==> config.mk <==
export PLATFORM = ihp-sg13g2
export DESIGN_NAME = instr_issue_queue
export DESIGN_NICKNAME = d
export VERILOG_FILES = /design/src/rtl/tinyalu_pkg.sv /design/src/rtl/iq_fifo.sv /design/src/rtl/instr_issue_queue.sv
export SDC_FILE = /design/constraint.sdc
export NUM_CORES = 1
export LEC_CHECK = 0
export ABC_AREA = 1
export BUFFER_PORTS_ARGS = -buffer_cell sg13g2_buf_2
export CAP_MARGIN = 15
export CORE_MARGIN = 22
export CORE_UTILIZATION = 59
export CTS_CLUSTER_DIAMETER = 150
export DETAILED_ROUTE_END_ITERATION = 7
export MAX_ROUTING_LAYER = Metal4
export PLACE_DENSITY = 0.83
export RECOVER_POWER = 50
export SYNTH_ARGS = -nofsm -noshare
export SYNTH_HDL_FRONTEND = slang
export SYNTH_SLANG_ARGS = --single-unit
==> constraint.sdc <==
create_clock -name clk -period 1.6 [get_ports clk]
set_input_delay 0.08 -clock clk [delete_from_list [all_inputs] [get_ports clk]]
set_output_delay 0.08 -clock clk [all_outputs]
set_load 0.01 [all_outputs]
==> src/rtl/tinyalu_pkg.sv <==
// Shared types for the tinyalu datapath and its instruction issue queue.
package tinyalu_pkg;

  // Instruction word width; the issue queue treats the word as opaque.
  localparam int INSTR_W = 8;

  typedef logic [INSTR_W-1:0] instruction_t;

  // Encoding presented to the datapath whenever nothing is issued.
  localparam instruction_t INSTR_NOP = '0;

  // Issue state machine: IDLE (nothing issued), ARM (first issued cycle,
  // done masked), WAIT (waiting for done or watchdog expiry).
  typedef enum logic [1:0] {
    IDLE = 2'd0,
    ARM  = 2'd1,
    WAIT = 2'd2
  } iq_state_t;

endpackage : tinyalu_pkg

==> src/rtl/iq_fifo.sv <==
// Circular FIFO holding queued (not yet issued) instructions.
// Pointers wrap naturally; occupancy is tracked in a separate counter so
// full and empty are simple decodes. Flush empties the queue and wins over
// any push or pop presented in the same cycle.
module iq_fifo
  import tinyalu_pkg::*;
#(
  parameter int DEPTH = 8
) (
  input  logic                           clk,
  input  logic                           reset,
  input  logic                           push,
  input  instruction_t                   din,
  input  logic                           pop,
  input  logic                           flush,
  output instruction_t                   head,
  output logic                           full,
  output logic                           empty,
  output logic [$clog2(DEPTH+1)-1:0]     count
);

  localparam int AW = $clog2(DEPTH);
  localparam int CW = $clog2(DEPTH+1);

  instruction_t    mem_q [DEPTH];
  logic [AW-1:0]   wr_ptr_q, wr_ptr_d;
  logic [AW-1:0]   rd_ptr_q, rd_ptr_d;
  logic [CW-1:0]   count_q, count_d;
  logic            do_push;
  logic            do_pop;

  assign full    = (count_q == CW'(DEPTH));
  assign empty   = (count_q == '0);
  assign count   = count_q;
  assign head    = mem_q[rd_ptr_q];

  // A push into a full queue is refused even if a pop frees a slot this cycle.
  assign do_push = push && !full && !flush;
  assign do_pop  = pop && !empty && !flush;

  // Next-state for pointers and occupancy.
  always_comb begin
    wr_ptr_d = wr_ptr_q;
    rd_ptr_d = rd_ptr_q;
    count_d  = count_q;
    if (flush) begin
      wr_ptr_d = '0;
      rd_ptr_d = '0;
      count_d  = '0;
    end else begin
      if (do_push) wr_ptr_d = wr_ptr_q + 1'b1;
      if (do_pop)  rd_ptr_d = rd_ptr_q + 1'b1;
      if (do_push && !do_pop)      count_d = count_q + 1'b1;
      else if (do_pop && !do_push) count_d = count_q - 1'b1;
    end
  end

  // Storage write; contents need no reset because occupancy gates all reads.
  always_ff @(posedge clk) begin
    if (do_push) mem_q[wr_ptr_q] <= din;
  end

  // Pointer and occupancy registers.
  always_ff @(posedge clk or posedge reset) begin
    if (reset) begin
      wr_ptr_q <= '0;
      rd_ptr_q <= '0;
      count_q  <= '0;
    end else begin
      wr_ptr_q <= wr_ptr_d;
      rd_ptr_q <= rd_ptr_d;
      count_q  <= count_d;
    end
  end

endmodule : iq_fifo

==> src/rtl/instr_issue_queue.sv <==
// Instruction issue queue in front of the ALU/memory/instruction-unit
// datapath. Buffers producer instructions, presents one at a time on instr
// until done retires it, and drops an instruction whose done never arrives
// within TIMEOUT cycles (flagging timeout_err).
module instr_issue_queue
  import tinyalu_pkg::*;
#(
  parameter int DEPTH   = 8,
  parameter int TIMEOUT = 1024
) (
  input  logic                           clk,
  input  logic                           reset,
  input  logic                           in_valid,
  input  instruction_t                   in_instr,
  output logic                           in_ready,
  input  logic                           flush,
  output instruction_t                   instr,
  output logic                           instr_valid,
  input  logic                           done,
  output logic [$clog2(DEPTH+1)-1:0]     count,
  output logic [15:0]                    retired,
  output logic                           timeout_err
);

  localparam int WDW = $clog2(TIMEOUT);
  localparam logic [WDW-1:0] WD_LAST = WDW'(TIMEOUT - 1);

  iq_state_t       state_q, state_d;
  instruction_t    instr_q, instr_d;
  logic            valid_q, valid_d;
  logic [WDW-1:0]  wd_q, wd_d;
  logic [15:0]     retired_q, retired_d;
  logic            terr_q, terr_d;

  logic            fifo_full;
  logic            fifo_empty;
  instruction_t    fifo_head;
  logic            can_pop;
  logic            pop;

  // A flush cycle suppresses the pop, so nothing new issues during it.
  assign can_pop = !fifo_empty && !flush;

  iq_fifo #(
    .DEPTH (DEPTH)
  ) u_fifo (
    .clk   (clk),
    .reset (reset),
    .push  (in_valid),
    .din   (in_instr),
    .pop   (pop),
    .flush (flush),
    .head  (fifo_head),
    .full  (fifo_full),
    .empty (fifo_empty),
    .count (count)
  );

  assign in_ready    = !fifo_full;
  assign instr       = instr_q;
  assign instr_valid = valid_q;
  assign retired     = retired_q;
  assign timeout_err = terr_q;

  // Issue FSM, watchdog and retirement bookkeeping.
  always_comb begin
    state_d   = state_q;
    instr_d   = instr_q;
    valid_d   = valid_q;
    wd_d      = wd_q;
    retired_d = retired_q;
    terr_d    = terr_q;
    pop       = 1'b0;
    unique case (state_q)
      IDLE: begin
        if (can_pop) begin
          pop     = 1'b1;
          instr_d = fifo_head;
          valid_d = 1'b1;
          wd_d    = '0;
          state_d = ARM;
        end
      end
      ARM: begin
        // done is deliberately ignored here: it may still be high from the
        // instruction that just retired.
        wd_d    = wd_q + 1'b1;
        state_d = WAIT;
      end
      WAIT: begin
        wd_d = wd_q + 1'b1;
        if (done) begin
          retired_d = retired_q + 16'd1;
          if (can_pop) begin
            // Back-to-back issue with no NOP bubble.
            pop     = 1'b1;
            instr_d = fifo_head;
            valid_d = 1'b1;
            wd_d    = '0;
            state_d = ARM;
          end else begin
            instr_d = INSTR_NOP;
            valid_d = 1'b0;
            state_d = IDLE;
          end
        end else if (wd_q == WD_LAST) begin
          // Watchdog expiry: drop the instruction without retiring it.
          terr_d  = 1'b1;
          instr_d = INSTR_NOP;
          valid_d = 1'b0;
          state_d = IDLE;
        end
      end
      default: begin
        instr_d = INSTR_NOP;
        valid_d = 1'b0;
        state_d = IDLE;
      end
    endcase
  end

  // State, issue register and counters; reset returns everything to idle.
  always_ff @(posedge clk or posedge reset) begin
    if (reset) begin
      state_q   <= IDLE;
      instr_q   <= INSTR_NOP;
      valid_q   <= 1'b0;
      wd_q      <= '0;
      retired_q <= '0;
      terr_q    <= 1'b0;
    end else begin
      state_q   <= state_d;
      instr_q   <= instr_d;
      valid_q   <= valid_d;
      wd_q      <= wd_d;
      retired_q <= retired_d;
      terr_q    <= terr_d;
    end
  end

endmodule : instr_issue_queue

Word-level counts from Yosys, hierarchy flattened
Memories as Yosys holds them, arrays and structs flattened. Cells that the tools add are included.

Input bits: 13. Memories: 1. Bits in writable memories: 64. Logic and storage cells: 77. Register bits after elaboration: 48.

Memories: u_fifo.mem_q (words 8, bits a word 8, rd ports 1, clocked after memory_dff 0, write ports 1, RTL line iq_fifo.sv:25) `instruction_t mem_q [DEPTH];`.

Add/sub/neg operators: 6. Muxes and demuxes: 30. Eq/ne operators: 6. Bitwise operators: 2. Reductions and logical operators: 23.

Operators by type and width (number): 2-to-1 mux 8 bit (4); 2-to-1 mux 10 bit (3); case mux 10 bit (3 select lines) (1); case mux 8 bit (3 select lines) (1); adder 16 x 1 -> 16 bit, second input constant (1); 2-to-1 mux 3 bit (4); 2-to-1 mux 4 bit (3); adder 10 x 1 -> 10 bit, second input constant (1); == test 10 bit, second input constant (1); 2-to-1 mux 1 bit (8); logical AND 1 bit (7); adder 3 x 1 -> 3 bit, second input constant (2); 2-to-1 mux 2 bit (3); case mux 2 bit (3 select lines) (1); AND reduction 2 bit (3); AND reduction 3 bit (2); nonzero test 3 bit (2); zero test 1 bit (5); adder 4 x 1 -> 4 bit, second input constant (1); == test 4 bit, second input constant (1); zero test 4 bit (1); nonzero test 2 bit (2); subtractor 4 x 1 -> 4 bit, second input constant (1); inequality test 3 bit, second input constant (1); 7 further kinds (8).

Longest topological paths before layout
Gate-level depths: netlist (run 1).

Depth after elaboration: 12. Depth in mapped cells: 14. Depth with buffers taken out: 13.

Cells and area by module
Synthesis (run 1) repeated with hierarchy kept, for this count alone.

Cells, all modules: 609. Area, all modules: 9783.1 um2.

By module, submodules not included: iq_fifo (area an instance 6600.6 um2, cells an instance 420, instances 1); instr_issue_queue (area an instance 3182.5 um2, cells an instance 189, instances 1).

Least setup slack after synthesis (run 1)
Ideal clock, no wire load.

Path kind: reg2reg. Start point: reg state_q[0]. End point: reg retired_q[15] (netlist: retired[15]). Path slack: 356 ps. Cell stages (with the launch flop): 8. Path buffers: 0. Library setup time: 123 ps. Arrival time: 1121 ps. Cells stage by stage: dfrbpq_1 > inv_8 > nand3_1 > nor4_2 > nand3_1 > nor3_2 > nand2_2 > xnor2_1.

Longest elaborated chain between the ends: 2.

Ends and longest elaborated chain: start: declaration (RTL line instr_issue_queue.sv:28) `iq_state_t state_q, state_d;`; start signal: assignment (RTL line instr_issue_queue.sv:132) `state_q <= state_d;`; == test 2 bit (RTL line instr_issue_queue.sv:74) `unique case (state_q)`; AND reduction 2 bit (no source line); end signal: assignment (RTL line instr_issue_queue.sv:136) `retired_q <= retired_d;`; end: declaration (RTL line instr_issue_queue.sv:32) `logic [15:0] retired_q, retired_d;`.

Every way passes these cells. A chain may end at the register's enable or synchronous reset.

Final worst setup path (run 1)
Start point: reg state_q[1]. End point: reg retired_q[9] (netlist: retired[9]).

Same word-level chain as after synthesis.

==> results of run 1 <==
==> cells in the mapped netlist <==
cell type	count	share of area
a21o_1	10	0.013
a21oi_1	49	0.047
a22oi_1	8	0.0092
and2_1	2	0.0019
and3_1	2	0.0027
buf_1	17	0.013
buf_2	6	0.0058
dfrbpq_1	112	0.58
inv_1	58	0.033
inv_8	1	0.0019
nand2_1	123	0.095
nand2_2	3	0.0035
nand2b_1	1	0.00096
nand3_1	17	0.016
nand3b_1	4	0.0054
nand4_1	4	0.0046
nor2_1	22	0.017
nor2_2	5	0.0058
nor2b_1	8	0.0077
nor3_1	12	0.012
nor3_2	4	0.0069
nor4_2	1	0.0023
o21ai_1	94	0.090
tiehi	1	0.00077
xnor2_1	8	0.012
xor2_1	6	0.0092
==> layout make-up <==
class                   instances  area [sq um]  area share
clock buffers                  17           392      0.0363
inverters                      59           334      0.0309
multi-input cells             383          3420       0.316
flip-flops and latches        112          5490       0.508
tie cells                      64           464      0.0430
repair buffers                 91           709      0.0656
==> metal layers <==
| layer | vias to the layer above | track usage | wire length, um |
|---|---|---|---|
| Metal4 | 0 | 0.000158 | 630 |
| Metal2 | 1869 | 0.199 | 8410 |
| Metal5 | - | - | 0 |
| Metal1 | 2227 | - | - |
| Metal3 | 108 | 0.118 | 7010 |
==> worst reg2reg max path: stages, from the launching register on <==
cell and delay [ns]:
dfrbpq_1 0.24, nand3_1 0.22, nor3_1 0.29, nand2_2 0.14, nor3_2 0.15, nand2_2 0.08
nor2b_1 0.10, nand2_1 0.08, xnor2_1 0.09
==> flip-flops by register name, indices dropped and copies added, names as in the netlist <==
signal	count
u_fifo.mem_q	64
state_q	2
u_fifo.wr_ptr_q	3
wd_q	10
u_fifo.rd_ptr_q	3
retired	16
instr_valid	1
instr	8
timeout_err	1
u_fifo.count	4
==> cell families (layout without fill, tap and decap cells) <==
logic type / count (synthesis) / in the layout / synth area share
AOI/OAI and AO/OA: 161 / 161 / 0.160
xor gates and xnor gates: 14 / 14 / 0.0216
buffers and inverters: 82 / 167 / 0.0543
DFF: 112 / 112 / 0.582
other: 1 / 64 / 0.000770
and+or+nand+nor: 208 / 208 / 0.181
==> power breakdown <==
group	switching (W)	internal [W]	total, W
combinational	0.00111	0.000643	0.00175
clock	0.000604	0.000754	0.00136
sequential	0.000309	0.00472	0.00503
==> worst max path at each step <==
stage	endpoint	start	depth (start not counted)
after floorplan	retired[15]	state_q[0]	7
after global placement	u_fifo.mem_q[7][6]	u_fifo.count[3]	8
after detailed placement	u_fifo.mem_q[7][5]	u_fifo.count[3]	8
after CTS	u_fifo.mem_q[7][5]	u_fifo.count[3]	8
after global routing	u_fifo.mem_q[2][2]	u_fifo.count[3]	8
final	retired[9]	state_q[1]	8
==> timing repair <==
action / 4_1_cts / 5_1_grt
endpoints found under the hold margin: 2 / 0
gates resized for setup: 0 / 1
setup buffers: 0 / 3
hold buffers: 1 / 0
endpoints found under the setup margin: 0 / 31
==> metrics by stage <==
step	setup TNS, ns	cells
floorplan	0	641
global placement	0	705
detailed placement	0	705
CTS	0	723
global route	-0.0460	726
finish	0	726
==> impl_metrics.json, run 1 <==
{
  "critPathSlowestCell": "nor3_1",
  "relSlewSlack": 0.884,
  "start_kind": "register",
  "area_delta_synth_final_pct": 14.6,
  "core_area_sq_um": 15700,
  "hold_viol_final": 0,
  "cts_tree": "built",
  "final_cell_area_sq_um": 10800,
  "cp.required_ns": 1.82,
  "via_count": 4204,
  "fin_util": 0.686,
  "nFillCells": 766,
  "holdPathStages": 3,
  "hp-class": "in2reg",
  "grt_pass1_wl_um": 25800,
  "syn_area_sq_um": 9430,
  "drt_first_pass_iters": 4,
  "period_needed_ns": 1.50,
  "cp_num_buf_inv": 0,
  "power.density_nw_per_um2": 753,
  "path_clk_slew_ns": 0.04,
  "drtAntennaViolNets": 0,
  "seq_area_frac_synth": 0.582,
  "cts_root_buffer": "buf_4",
  "cpPeakStageDelay_ns": 0.29,
  "power.total_w": 0.00814,
  "fp.dieH_um": 170,
  "leakagePower_nw": 363,
  "portBuffers": 43,
  "clockBufferDepth": 2,
  "initial_core_util": 0.599,
  "grt_pass1_vias": 4112,
  "syn_avg_cell_area_sq_um": 16.3,
  "antenna_found_initial": 0,
  "rows": 33,
  "die_area_sq_um": 29000,
  "finalMaxSlewViolations": 0,
  "num_antenna_cells": 0,
  "crit_family": "simple AND/OR/NAND/NOR gates",
  "worst-setup-path-type": "reg2reg",
  "cp_max_fo": 6,
  "max_freq_mhz": 668,
  "layout_commonest_cell": "nand2_1",
  "via_per_inst": 5.79,
  "drtIter0Drc": 254,
  "layout_common_cells": "123 x nand2_1, 112 x dfrbpq_1, 94 x o21ai_1, 71 x buf_1, 64 x tiehi",
  "synth_warnings": 1,
  "rrSetupSlack_ns": 0.10,
  "timing.final.ws_setup_ns": 0.103,
  "grt_start_max_net_pins": 17,
  "crit_top_cell": "nand2_2",
  "worstPathCellList": "nand3_1, nor3_1, nand2_2, nor3_2, nand2_2, nor2b_1, nand2_1, xnor2_1",
  "holdWs_ns": 0.0185,
  "hold_path.startpoint": "done",
  "r2r_start": "state_q[1]",
  "rsz0062_at_grt": "true",
  "final.setup_skew_ns": 0.00573,
  "hpwl_um": 12900,
  "hold_path_end": "retired[0]",
  "grt.overflow.total": 0,
  "htreeDepth": 4,
  "synth_cell_types": 26,
  "drive_gt1_frac": 0.0689,
  "drc": 0,
  "die_w_um": 170,
  "nWellTaps": 0,
  "worstMarginPinSlew_ns": 0.290,
  "fin_crit_sh": 0.936,
  "maxCapViolations": 0,
  "place_area_sq_um": 10400,
  "pre_cts_slack_ns": 0.160,
  "insertion_delay_ns": 0.33,
  "worst_ep_arrival_time_ns": 1.71,
  "grtUsageTotal": 0.107,
  "cp-end-kind": "register",
  "status": "finished with violations",
  "synth_cells": 578,
  "gp_congestion": 0.626,
  "nets": 741,
  "numCtsBuffers": 17,
  "clock_sinks": 112,
  "peakVddDrop_mv": 17.5,
  "violations": "max-fanout violations",
  "drt_wl_total_um": 16100,
  "drv_fanout": 1,
  "reg2reg_to": "retired[9]",
  "synth-seq-cells": 112,
  "setup_viol": 0,
  "boundaryPins": 44,
  "rr_worst_depth": 8,
  "routedWlPerCell_um": 22.1
}
(Power assumes the default switching activity.)
==> run 2: changes to the inputs <==
--- a/config.mk
+++ b/config.mk
@@ -9,11 +9,11 @@
 export BUFFER_PORTS_ARGS = -buffer_cell sg13g2_buf_2
 export CAP_MARGIN = 15
 export CORE_MARGIN = 22
-export CORE_UTILIZATION = 59
+export CORE_UTILIZATION = 35
 export CTS_CLUSTER_DIAMETER = 150
 export DETAILED_ROUTE_END_ITERATION = 7
 export MAX_ROUTING_LAYER = Metal4
-export PLACE_DENSITY = 0.83
+export PLACE_DENSITY = 0.56
 export RECOVER_POWER = 50
 export SYNTH_ARGS = -nofsm -noshare
 export SYNTH_HDL_FRONTEND = slang
==> constraint.sdc (replaced) <==
create_clock -name clk -period 1.35 [get_ports clk]
set_input_delay 0.0675 -clock clk [delete_from_list [all_inputs] [get_ports clk]]
set_output_delay 0.0675 -clock clk [all_outputs]
set_load 0.01 [all_outputs]
==> run 2 against run 1 <==
Final cell count grew 3.4%. Critical path depth is 4 higher. Critical endpoint is now u_fifo.count[2]. Sequential power rose by 18%. The run still ends with max-fanout violations unresolved. Maximum frequency grew 16%. Sequential share of layout area decreased by 2.8 points. Design area rose by 5.9%. Routed wire length grew 11%.
==> impl_metrics.json, run 2 (same netlist as run 1, synthesis figures left out) <==
{
  "path_clk_slew_ns": 0.03,
  "cp_max_fo": 4,
  "routedWlPerCell_um": 23.8,
  "nWellTaps": 0,
  "nets": 766,
  "initial_core_util": 0.354,
  "drt_wl_total_um": 17900,
  "rows": 43,
  "maxCapViolations": 0,
  "fin_setup_tns_ns": 0,
  "hold_buffers": 0,
  "seqPwrFrac": 0.549,
  "max_freq_mhz": 773,
  "insertion_delay_ns": 0.30,
  "worst_ep_arrival_time_ns": 1.47,
  "final_cells": 751,
  "finalMaxSlewViolations": 0,
  "clockBufferDepth": 2,
  "drtAntennaViolNets": 0,
  "peakVddDrop_mv": 16.5,
  "violations": "max-fanout violations",
  "p_comb_frac": 0.204,
  "critPathSlowestCell": "dfrbpq_1",
  "dp.cells": 721,
  "fin_crit_sh": 0.958,
  "hold_viol_final": 0,
  "grt_pass1_wl_um": 28300,
  "cts_tree": "built",
  "period_needed_ns": 1.29,
  "drv_fanout": 1,
  "cts_root_buffer": "buf_8",
  "grt_start_max_net_pins": 17,
  "num_antenna_cells": 0,
  "fp.dieH_um": 208,
  "cp_num_buf_inv": 3,
  "layout_common_cells": "117 x nand2_1, 111 x dfrbpq_1, 94 x o21ai_1, 88 x buf_1, 64 x tiehi",
  "worstPathCellList": "inv_1, nor2_1, nand2_1, nand3_1, buf_2, nor2_2, nor2_2, nor3_2, buf_1, nor3_1, nand3b_1, nand2_1",
  "p_clk_frac": 0.248,
  "grtUsageTotal": 0.0791,
  "power.density_nw_per_um2": 948,
  "gp_congestion": 0.602,
  "leakagePower_nw": 1000,
  "setup_viol": 0,
  "drtIter0Drc": 148,
  "hp-class": "in2reg",
  "largest-register": "u_fifo.mem_q",
  "worstMarginPinSlew_ns": 0.326,
  "hpwl_um": 13600,
  "via_count": 4239,
  "boundaryPins": 44,
  "p_sw_frac": 0.244,
  "crit_family": "simple AND/OR/NAND/NOR gates",
  "internal-power_w": 0.00819,
  "rsz0062_at_grt": "true",
  "relSlewSlack": 0.870,
  "p_switching_w": 0.00265,
  "numCtsBuffers": 17,
  "grt.overflow.total": 0,
  "portBuffers": 43,
  "nFillCells": 1651,
  "largest_reg_flops": 64,
  "status": "finished with violations",
  "drc": 0,
  "cpPeakStageDelay_ns": 0.19,
  "drive_gt1_frac": 0.0959,
  "start_kind": "register",
  "area_delta_synth_final_pct": 21.4,
  "final.setup_skew_ns": 0.00690,
  "cp-end-kind": "register",
  "htreeDepth": 4,
  "die_area_sq_um": 43300,
  "cp.required_ns": 1.53,
  "clock_sinks": 112,
  "core_area_sq_um": 26600,
  "grt_pass1_vias": 4441,
  "worst-setup-path-type": "reg2reg",
  "antenna_found_initial": 0,
  "die_w_um": 208,
  "layout_commonest_cell": "nand2_1",
  "drt_first_pass_iters": 4,
  "via_per_inst": 5.64
}
[run 2: changes by cell type in the layout (fill, tap and decap cells not counted), sizes merged]
cell	before	now
buf	107	133
dlygate4sd3	1	0
[run 2: stage by stage]
stage               instance area [sq um]  total power [W]  hold WS [ns]   util  setup slack [ns]
global placement                    10600          0.00811         0.272  0.398           0.00326
detailed placement                  10600          0.00815         0.271  0.398           -0.0360
CTS                                 11400           0.0109       0.00784  0.428           -0.0141
floorplan                            9890          0.00733         0.126      -             0.106
finish                              11400           0.0108        0.0229  0.430            0.0561
global route                        11400           0.0114       0.00966  0.430           -0.0661
[run 2: worst paths after layout]
kind                                  from                 end  slack (ns)  cells past startpoint
setup reg to reg           u_fifo.count[3]     u_fifo.count[2]        0.06                     12
min in group asynchronous            reset         retired[11]        0.14                      2
hold / removal                       flush  u_fifo.rd_ptr_q[2]        0.02                      4
max in group asynchronous            reset  u_fifo.wr_ptr_q[0]        0.72                      4
hold reg to reg                retired[15]         retired[15]        0.27                      1
setup / recovery           u_fifo.count[3]     u_fifo.count[2]        0.06                     12
[run 2: tightest hold or removal path, stage by stage]
cell and delay (ns):
buf_2 0.07, inv_1 0.07, o21ai_1 0.05, a21oi_1 0.03
[run 2: power by group through the flow]
| stage | sequential, W | combinational, W | clock [W] |
|---|---|---|---|
| after CTS | 0.00595 | 0.00220 | 0.00275 |
| after global routing | 0.00601 | 0.00251 | 0.00287 |
| final | 0.00595 | 0.00221 | 0.00269 |
| after detailed placement | 0.00599 | 0.00216 | 0 |
| after floorplan | 0.00594 | 0.00139 | 0 |
| after global placement | 0.00596 | 0.00214 | 0 |
[run 2: layout make-up]
cell class              count  area (sq um)  share of cell area
tie cells                  64           464              0.0406
repair buffers            116           945              0.0826
clock buffers              17           749              0.0655
inverters                  59           339              0.0296
multi-input cells         383          3460               0.302
flip-flops and latches    112          5490               0.480
[run 2: metal layers]
layer / track usage / up-vias / wire, um
Metal1: - / 2284 / -
Metal2: 0.135 / 1921 / 9450
Metal3: 0.0967 / 34 / 8320
Metal4: 0 / 0 / 127
Metal5: - / - / 0
[run 2: what timing repair did]
item | in CTS | in global routing
setup buffers | 2 | 11
pin swaps | 0 | 9
endpoints found under the setup margin | 17 | 62
gates resized for setup | 2 | 14
